===== src/rtl/saed32_mem_pkg.sv =====
// saed32_mem_pkg: SAED32 macro geometry, request classes and RMW sequencer states.
package saed32_mem_pkg;
  localparam int MACRO_W = 22;
  localparam int MACRO_D = 32;
  typedef enum logic [1:0] {READ, FULL_WR, NULL_WR, PART_WR} req_kind_e;
  typedef enum logic {IDLE, WB} rmw_st_e;
  function automatic req_kind_e classify(input logic we, input logic wem_all, input logic wem_none);
    return !we ? READ : wem_all ? FULL_WR : wem_none ? NULL_WR : PART_WR;
  endfunction
endpackage


===== src/rtl/SRAM2RW32X22.sv =====
// SRAM2RW32X22: behavioural stand-in for the SAED32 32x22 dual-port macro (active-low pins, O is 0 while OEB is high).
module SRAM2RW32X22 (
  input  logic [4:0]  A1,
  input  logic [4:0]  A2,
  input  logic        CE1,
  input  logic        CE2,
  input  logic        WEB1,
  input  logic        WEB2,
  input  logic        OEB1,
  input  logic        OEB2,
  input  logic        CSB1,
  input  logic        CSB2,
  input  logic [21:0] I1,
  input  logic [21:0] I2,
  output logic [21:0] O1,
  output logic [21:0] O2
);
  logic [21:0] r_mem [32];
  logic [21:0] r_o1, r_o2;
  always_ff @(posedge CE1) begin
    if (!CSB1 && !WEB1) r_mem[A1] <= I1;
    if (!CSB2 && !WEB2) r_mem[A2] <= I2;
    if (!CSB1 && WEB1) r_o1 <= r_mem[A1];
  end
  always_ff @(posedge CE2)
    if (!CSB2 && WEB2) r_o2 <= r_mem[A2];
  assign O1 = OEB1 ? '0 : r_o1;
  assign O2 = OEB2 ? '0 : r_o2;
endmodule


===== src/rtl/saed32_dp_tile.sv =====
// saed32_dp_tile: one SRAM2RW32X22 driven by active-high request, row-select, write and output-enable controls.
module saed32_dp_tile import saed32_mem_pkg::*; (
  input  logic               CLK,
  input  logic               i_ce0,
  input  logic               i_sel0,
  input  logic               i_we0,
  input  logic               i_oe0,
  input  logic [4:0]         i_a0,
  input  logic [MACRO_W-1:0] i_d0,
  output logic [MACRO_W-1:0] o_q0,
  input  logic               i_ce1,
  input  logic               i_sel1,
  input  logic               i_we1,
  input  logic               i_oe1,
  input  logic [4:0]         i_a1,
  input  logic [MACRO_W-1:0] i_d1,
  output logic [MACRO_W-1:0] o_q1
);
  SRAM2RW32X22 u_sram (
    .A1(i_a0), .A2(i_a1), .CE1(CLK), .CE2(CLK),
    .WEB1(~i_we0), .WEB2(~i_we1), .OEB1(~i_oe0), .OEB2(~i_oe1),
    .CSB1(~(i_ce0 & i_sel0)), .CSB2(~(i_ce1 & i_sel1)),
    .I1(i_d0), .I2(i_d1), .O1(o_q0), .O2(o_q1)
  );
endmodule


===== src/rtl/wrap_saed32_dp_rmw.sv =====
// wrap_saed32_dp_rmw: tiled SAED32 dual-port RAM with per-bit write masks via read-modify-write.
module wrap_saed32_dp_rmw import saed32_mem_pkg::*; #(
  parameter int WIDTH = 22,
  parameter int DEPTH = 32,
  parameter int AW    = $clog2(DEPTH)
) (
  input  logic             CLK,
  input  logic             RSTN,
  input  logic             CE0,
  input  logic             CE1,
  input  logic             WE0,
  input  logic             WE1,
  input  logic [AW-1:0]    A0,
  input  logic [AW-1:0]    A1,
  input  logic [WIDTH-1:0] D0,
  input  logic [WIDTH-1:0] D1,
  input  logic [WIDTH-1:0] WEM0,
  input  logic [WIDTH-1:0] WEM1,
  output logic             RDY0,
  output logic             RDY1,
  output logic [WIDTH-1:0] Q0,
  output logic [WIDTH-1:0] Q1,
  output logic             VLD0,
  output logic             VLD1,
  output logic             COLL
);
  localparam int NC = (WIDTH + MACRO_W - 1) / MACRO_W;
  localparam int NR = DEPTH / MACRO_D;
  localparam int PW = NC * MACRO_W;
  logic [NR-1:0][1:0][PW-1:0] w_o;
  logic [AW-1:0] w_a [2], w_ma [2], r_a [2];
  logic [WIDTH-1:0] w_d [2], w_wem [2], w_old [2], w_merge [2];
  logic [WIDTH-1:0] r_d [2], r_wem [2], r_fwdd [2], r_s1d [2], r_q [2];
  logic [PW-1:0] w_sel [2], w_md [2];
  req_kind_e w_kind [2];
  rmw_st_e r_st [2];
  logic [1:0] w_acc, w_wb, w_go, w_we, r_oe, r_rd, r_fwd, r_s1v, r_vld;
  logic w_rdy, w_drop, r_alive, r_coll;
  // Either port in write-back stalls both, so no request can race a merge.
  assign w_rdy = r_alive && r_st[0] == IDLE && r_st[1] == IDLE;
  assign w_acc = {CE1, CE0} & {2{w_rdy && RSTN}};
  assign w_drop = &w_acc && WE0 && WE1 && A0 == A1;
  always_comb begin
    w_a[0] = A0;
    w_a[1] = A1;
    w_d[0] = D0;
    w_d[1] = D1;
    w_wem[0] = WEM0;
    w_wem[1] = WEM1;
    w_kind[0] = classify(WE0, &WEM0, ~|WEM0);
    w_kind[1] = classify(WE1, &WEM1, ~|WEM1);
    for (int p = 0; p < 2; p++) begin
      w_sel[p] = '0;
      for (int r = 0; r < NR; r++)
        if ((r_a[p] >> 5) == AW'(r)) w_sel[p] = w_o[r][p];
      w_old[p] = w_sel[p][WIDTH-1:0];
      w_merge[p] = (w_old[p] & ~r_wem[p]) | (r_d[p] & r_wem[p]);
      w_wb[p] = r_st[p] == WB;
      w_go[p] = RSTN && (w_wb[p] || (w_acc[p] && w_kind[p] != NULL_WR && !(p == 1 && w_drop)));
      w_we[p] = w_wb[p] || w_kind[p] == FULL_WR;
      w_ma[p] = w_wb[p] ? r_a[p] : w_a[p];
      w_md[p] = PW'(w_wb[p] ? w_merge[p] : w_d[p]);
    end
  end
  for (genvar r = 0; r < NR; r++) begin : g_row
    for (genvar c = 0; c < NC; c++) begin : g_col
      saed32_dp_tile u_tile (
        .CLK,
        .i_ce0(w_go[0]), .i_sel0((w_ma[0] >> 5) == AW'(r)), .i_we0(w_we[0]), .i_oe0(r_oe[0]),
        .i_a0(w_ma[0][4:0]), .i_d0(w_md[0][c*MACRO_W +: MACRO_W]), .o_q0(w_o[r][0][c*MACRO_W +: MACRO_W]),
        .i_ce1(w_go[1]), .i_sel1((w_ma[1] >> 5) == AW'(r)), .i_we1(w_we[1]), .i_oe1(r_oe[1]),
        .i_a1(w_ma[1][4:0]), .i_d1(w_md[1][c*MACRO_W +: MACRO_W]), .o_q1(w_o[r][1][c*MACRO_W +: MACRO_W])
      );
    end
  end
  // Stage 1 captures macro data (or a same-edge forwarded full write); stage 2 is the output register.
  always_ff @(posedge CLK) begin
    if (!RSTN) begin
      r_alive <= 1'b0;
      r_coll <= 1'b0;
      r_st <= '{IDLE, IDLE};
      r_oe <= '0;
      r_rd <= '0;
      r_fwd <= '0;
      r_s1v <= '0;
      r_vld <= '0;
      r_q <= '{'0, '0};
    end else begin
      r_alive <= 1'b1;
      r_coll <= w_drop;
      for (int p = 0; p < 2; p++) begin
        r_st[p] <= (w_acc[p] && w_kind[p] == PART_WR && !(p == 1 && w_drop)) ? WB : IDLE;
        if (w_acc[p]) begin
          r_a[p] <= w_a[p];
          r_d[p] <= w_d[p];
          r_wem[p] <= w_wem[p];
        end
        r_oe[p] <= w_go[p] && !w_we[p];
        r_rd[p] <= w_acc[p] && w_kind[p] == READ;
        r_fwd[p] <= w_acc[p] && w_kind[p] == READ && w_acc[1-p] && w_kind[1-p] == FULL_WR && A0 == A1;
        r_fwdd[p] <= w_d[1-p];
        r_s1v[p] <= r_rd[p];
        r_s1d[p] <= r_fwd[p] ? r_fwdd[p] : w_old[p];
        r_vld[p] <= r_s1v[p];
        if (r_s1v[p]) r_q[p] <= r_s1d[p];
      end
    end
  end
  assign RDY0 = w_rdy;
  assign RDY1 = w_rdy;
  assign Q0 = r_q[0];
  assign Q1 = r_q[1];
  assign VLD0 = r_vld[0];
  assign VLD1 = r_vld[1];
  assign COLL = r_coll;
endmodule


===== config.mk =====
export PLATFORM = asap7
export DESIGN_NAME = wrap_saed32_dp_rmw
export DESIGN_NICKNAME = d
export VERILOG_FILES = /design/src/rtl/saed32_mem_pkg.sv /design/src/rtl/SRAM2RW32X22.sv /design/src/rtl/saed32_dp_tile.sv /design/src/rtl/wrap_saed32_dp_rmw.sv
export SDC_FILE = /design/constraint.sdc
export NUM_CORES = 2
export LEC_CHECK = 0
export ABC_AREA = 1
export ABC_CLOCK_PERIOD_IN_PS = 286
export BUFFER_PORTS_ARGS = -buffer_cell BUFx2_ASAP7_75t_R
export CAP_MARGIN = 20
export CORE_ASPECT_RATIO = 1.75
export CORE_UTILIZATION = 58
export CORNER = BC
export CTS_CLUSTER_SIZE = 30
export DETAILED_ROUTE_END_ITERATION = 16
export GPL_ROUTABILITY_DRIVEN = 0
export PLACE_DENSITY = 0.91
export SYNTH_ARGS = -nofsm -noshare
export SYNTH_HDL_FRONTEND = slang
export SYNTH_SLANG_ARGS = --single-unit

===== constraint.sdc =====
# times in ps, capacitances in fF
create_clock -name CLK -period 286 [get_ports CLK]
set_input_delay 28.6 -clock CLK [delete_from_list [all_inputs] [get_ports CLK]]
set_output_delay 28.6 -clock CLK [all_outputs]
set_load 0.5 [all_outputs]

Yosys cells after proc, flatten, opt, wreduce, memory -nomap -nowiden
Memory sizes are Yosys's and may differ from the RTL's. A register that Yosys moved wholly into a read port is not among the register bits.
Index checks and enable logic that the tools add are counted.
- bits in registers: 14
- memory bits (writable): 890
- bits of input ports: 104
- output and inout bits: 49
- logic and storage cells: 106
- memories: 6
- equal/unequal tests: 7
- mux-type cells: 27
- bitwise logic cells: 13
- reductions and logical operators: 44
- memory list (memory ; depth ; bits a word ; read ports ; clocked after memory_dff ; write ports ; RTL line ; source):
    g_row[0].g_col[0].u_tile.u_sram.r_mem ; 32 ; 22 ; 2 ; 2 ; 2 ; SRAM2RW32X22.sv:18 ; logic [21:0] r_mem [32];
    r_d ; 2 ; 22 ; 2 ; 0 ; 2 ; wrap_saed32_dp_rmw.sv:33 ; logic [WIDTH-1:0] r_d [2], r_wem [2], r_fwdd [2], r_s1d [2], r_q [2];
    r_fwdd ; 2 ; 22 ; 2 ; 0 ; 2 ; wrap_saed32_dp_rmw.sv:33 ;
    r_s1d ; 2 ; 22 ; 2 ; 2 ; 2 ; wrap_saed32_dp_rmw.sv:33 ;
    r_wem ; 2 ; 22 ; 2 ; 0 ; 2 ; wrap_saed32_dp_rmw.sv:33 ;
    r_a ; 2 ; 5 ; 2 ; 0 ; 2 ; wrap_saed32_dp_rmw.sv:31 ; logic [AW-1:0] w_a [2], w_ma [2], r_a [2];
- operator list (operator ; count):
    $mux 22 ; 6
    $and 22x22->22 ; 4
    $not 22->22 ; 2
    $or 22x22->22 ; 2
    $reduce_and 22->1 ; 2
    $reduce_or 22->1 ; 2
    $logic_and 1x1->1 ; 28
    $mux 1 ; 15
    $mux 5 ; 2
    $mux 2 ; 4
    $eq 5x5->1 ; 1
    $logic_not 1->1 ; 5
    $eq 2x1->1 const B ; 2
    $eq 2x2->1 const B ; 2
    $logic_not 2->1 ; 2
    $logic_or 1x1->1 ; 4
    $ne 2x2->1 const B ; 2
    $not 1->1 ; 4
    $and 2x2->2 ; 1
    $reduce_and 2->1 ; 1

Longest topological paths before layout
- depth after elaboration: 16
- depth in mapped cells: 15

By module
From an unflattened synthesis, not the netlist that was laid out.
- cells, all modules: 8535
- area, all modules: 989.486 um^2
- modules (own cells, without submodules) (module ; instances ; cells each ; area an instance (um^2)):
    SRAM2RW32X22 ; 1 ; 7196 ; 826.744
    wrap_saed32_dp_rmw ; 1 ; 1333 ; 162.275
    saed32_dp_tile ; 1 ; 6 ; 0.467

Worst setup path before layout
No wires, ideal clock.
- kind: register to register
- start: register r_st[1] (netlist bit)
- end: memory g_row[0].g_col[0].u_tile.u_sram.r_mem[11][16]
- setup time: 14.7 ps
- data arrival time: 279.6 ps
- data required time: 271.3 ps
- slack: -8.4 ps
- stages on the path, launching flop included: 14
- path buffers: 2
- path through: DFFHQNx1 BUFx6f NAND2x1 OAI21x1 INVx2 NOR2x2 NAND2x2 INVx4 NAND3x2 NOR2x2 AOI21x1 BUFx3 NAND2x1 OAI21x1
- RTL lines (item ; RTL line ; source):
    start, declared ; wrap_saed32_dp_rmw.sv:36 ; rmw_st_e r_st [2];
    start signal, assigned ; wrap_saed32_dp_rmw.sv:81 ; r_st <= '{IDLE, IDLE};
    start signal, assigned by index ; wrap_saed32_dp_rmw.sv:92 ; r_st[p] <= (w_acc[p] && w_kind[p] == PART_WR && !(p == 1 && w_drop)) ? WB : IDLE;
    end, declared ; SRAM2RW32X22.sv:18 ;

==> out/metrics.csv <==
metric,value,unit
Congestion Overflow GR,0,
max_cap viols,0,
share of layout cells above drive strength 1,23.2,%
Critical-path top delay cell,DFFHQNx2,
"slowest stage delay, CP",51,ps
status,"finished, violations left",
kind of critical path,register to register,
sequential area share after synthesis,28.9,%
Ys Warns,1,
CP max FO,44,
Iter 0 DRT Violations,2447,
Nets,9486,
post-route worst setup slack,-33.4,ps
Tcrit/Tclk final,112,%
Avg Inst Size Synth,0.117,sq um
Final Instance Count excl. Fillers,9923,
I/O Pins,153,
Max Clk Rate,3130,MHz
global-route wire length before repair,53400,microns
most frequent cells in the layout,"NOR2x1 (1737), NAND2x1 (1367), DFFHQNx1 (991), INVx1 (886), OAI21x1 (705)",
reg2reg setup slack,-33,ps
post-synth top area cell,DFFHQNx1,
min Tclk post-route,319,ps
CP required,355,ps
worst path bufs/invs,7,
Total GRT Usage,23.7,%
Max transition margin,0.986,%
final setup fails,763,
Synth async-reset ratio,0,%
CTS tree,built,
GR peak layer,M3,
num rows,203,
post-synthesis cell area,1000,sq um
Netlist cell types,37,
part of the power in the clock network,35.8,%
Die H,56.9,microns
GR M3 Demand/Resource,47.6,%
combinational power share,18.5,%
part of the power in registers,45.6,%
kind of launch point of the worst setup path,register,
Post-DRT Antenna Nets,0,
Antenna diodes,0,
Post-Place Cell Area,1070,sq um
Worst Skew,13.5,ps
number of global-route vias before repair,79400,
Layout area overhead,14.7,%
failing checks,setup timing,
clock buffer depth,3,
CP Capture Type,register,
crit path DAT,388,ps
dpl hpwl,28000,microns
initial core utilization,58.3,%
htree depth,2,
LEAKAGE,0.803,uW
CP most frequent cell,BUFx6f,
clock root buffer,BUFx16f,
Final Hold Viols,0,
Post-Syn Nets,8638,
Worst-path clk slew,16,ps
"wirelength, routed",41400,microns
VDD IR-drop max,11.2,mV
Net Sw Power,3770,uW
Tightest Hold Check Type,input pin to register,
post-synth top area share,28.9,%
largest net degree at the start of global routing,123,
"most common cell after layout, fill and taps aside",NOR2x1,
post-synthesis cell count,8534,
worst-skew pair later-pin latency,81,ps
Worst-Margin Slew,317,ps
cell area power density,11200,nW/um^2
WL/cell,4.18,microns
Buffers on Ports,152,
Die X,33.4,microns
fin area,1150,sq um
Int Power,9070,uW
Sink Count,992,
Sw Share,29.4,%
crit path cell chain,BUFx6f > BUFx6f > INVx4 > BUFx3 > BUFx8 > OAI21x1 > OA22x2 > BUFx6f > BUFx6f > NAND2x1 > NOR2x1 > NOR2x1 > NAND2x1,
grt M4 use,7.10,%
Worst path top cell family by delay,buffers and inverters,
Via Count,92700,
core footprint,1720,sq um
TritonCTS Buffers,45,
GRT M2 Usage,36.8,%
Util after Layout,66.8,%
drt pass-1 iters,5,
Via-to-Cell Ratio,9.34,
dominant synthesized flop cell,DFFHQNx1,
die area,1900,sq um
unrepaired setup endpoints after global routing,true,
fin. max-slew vios,0,
top cells by area in the synthesized netlist,"DFFHQNx1 (29%), NOR2x1 (15%), NAND2x1 (12%)",
"flops & latches, synth",992,
# placed instances,9355,
setup TNS,-12055,ps
DRC Markers,0,
[power groups by stage]
stage | Sequential (uW) | Combinational [uW] | Clock (uW)
6_report | 5860 | 2380 | 4600
5_1_grt | 5850 | 2350 | 4630
4_1_cts | 5840 | 2190 | 4480
3_5_place_dp | 6010 | 2000 | 0
3_3_place_gp | 6010 | 1980 | 0
2_1_floorplan | 5960 | 1380 | 0
[stage by stage]
stage                     hold slack (ps)  total power [uW]  setup WS [ps]
final                                10.0             12800          -33.4
after CTS                           0.126             12500          -7.48
after floorplan                      19.4              7340         -0.743
after global routing                 6.12             12800          -26.7
after detailed placement             33.5              8010          -23.8
after global placement               33.1              7980          -19.9
[worst paths after layout]
path | from | end | cells past startpoint
setup reg to reg | r_st[1] | g_row[0].g_col[0].u_tile.u_sram.r_mem[16][6] | 13
hold reg to reg | r_s1d[1][18] | r_s1d[1][18] | 1
setup / recovery | r_st[1] | g_row[0].g_col[0].u_tile.u_sram.r_mem[16][6] | 13
hold / removal | D1[7] | r_d[0][29] | 5
[cell type report]
cell class | count | area [sq um]
clock buffers | 70 | 24.4
clock inverters | 10 | 1.53
fillers | 5602 | 569
inverters | 906 | 40.1
multi-input cells | 5897 | 621
flip-flops and latches | 992 | 289
well taps | 508 | 14.8
repair buffers | 1540 | 156
[state kept, by name, indices dropped and copies added (netlist names), 10 cells and up]
name,cells
g_row.g_col.u_tile.u_sram.r_mem,704
r_d,44
r_fwdd,44
r_s1d,44
r_wem,44
Q0,22
Q1,22
g_row.g_col.u_tile.u_sram.r_o1,22
g_row.g_col.u_tile.u_sram.r_o2,22
r_a,10
[repair_timing]
| item | CTS | global route |
|---|---|---|
| endpoints found under the setup margin | 724 | 743 |
| setup buffers | 24 | 45 |
| gates cloned | 8 | 19 |
| pin swaps | 24 | 45 |
| gates resized for setup | 97 | 141 |
| hold buffers | 393 | 0 |
| hold endpoints to repair | 151 | 0 |
[cell families after synthesis]
kind of cell / after synthesis / share of synthesized area (%)
buffers and inverters: 1647 / 9.59
and+or+nand+nor: 3558 / 32.3
DFF: 992 / 28.9
AOI/OAI and AO/OA: 2332 / 29.1
xor gates and xnor gates: 5 / 0.0802
[worst reg2reg max path: cells and delay by family (launching register included)]
kind	cells	stage delay [ps]
flip-flops	1	51
AO/OA/AOI/OAI	2	78
buffers and inverters	7	133
AND/OR/NAND/NOR	4	49
[Yosys cell counts, drive strengths merged (18+ instances only)]
cell type     n
AND5         18
AO22        537
BUF         741
AND2        179
NAND3       117
NOR2       1776
NAND2      1409
OA211        45
INV         906
OA21        160
AND3         21
OAI21       705
AND4         33
AO21        155
OA22         46
DFFHQN      992
AOI22       556
AOI21       112
[layer usage]
layer	wire, microns	vias to the layer above
M7	757	-
M6	190	144
M5	7400	302
M4	6540	3944
M3	18700	12800
M2	7810	46100
M1	-	29500
(Power assumes the default switching activity.)
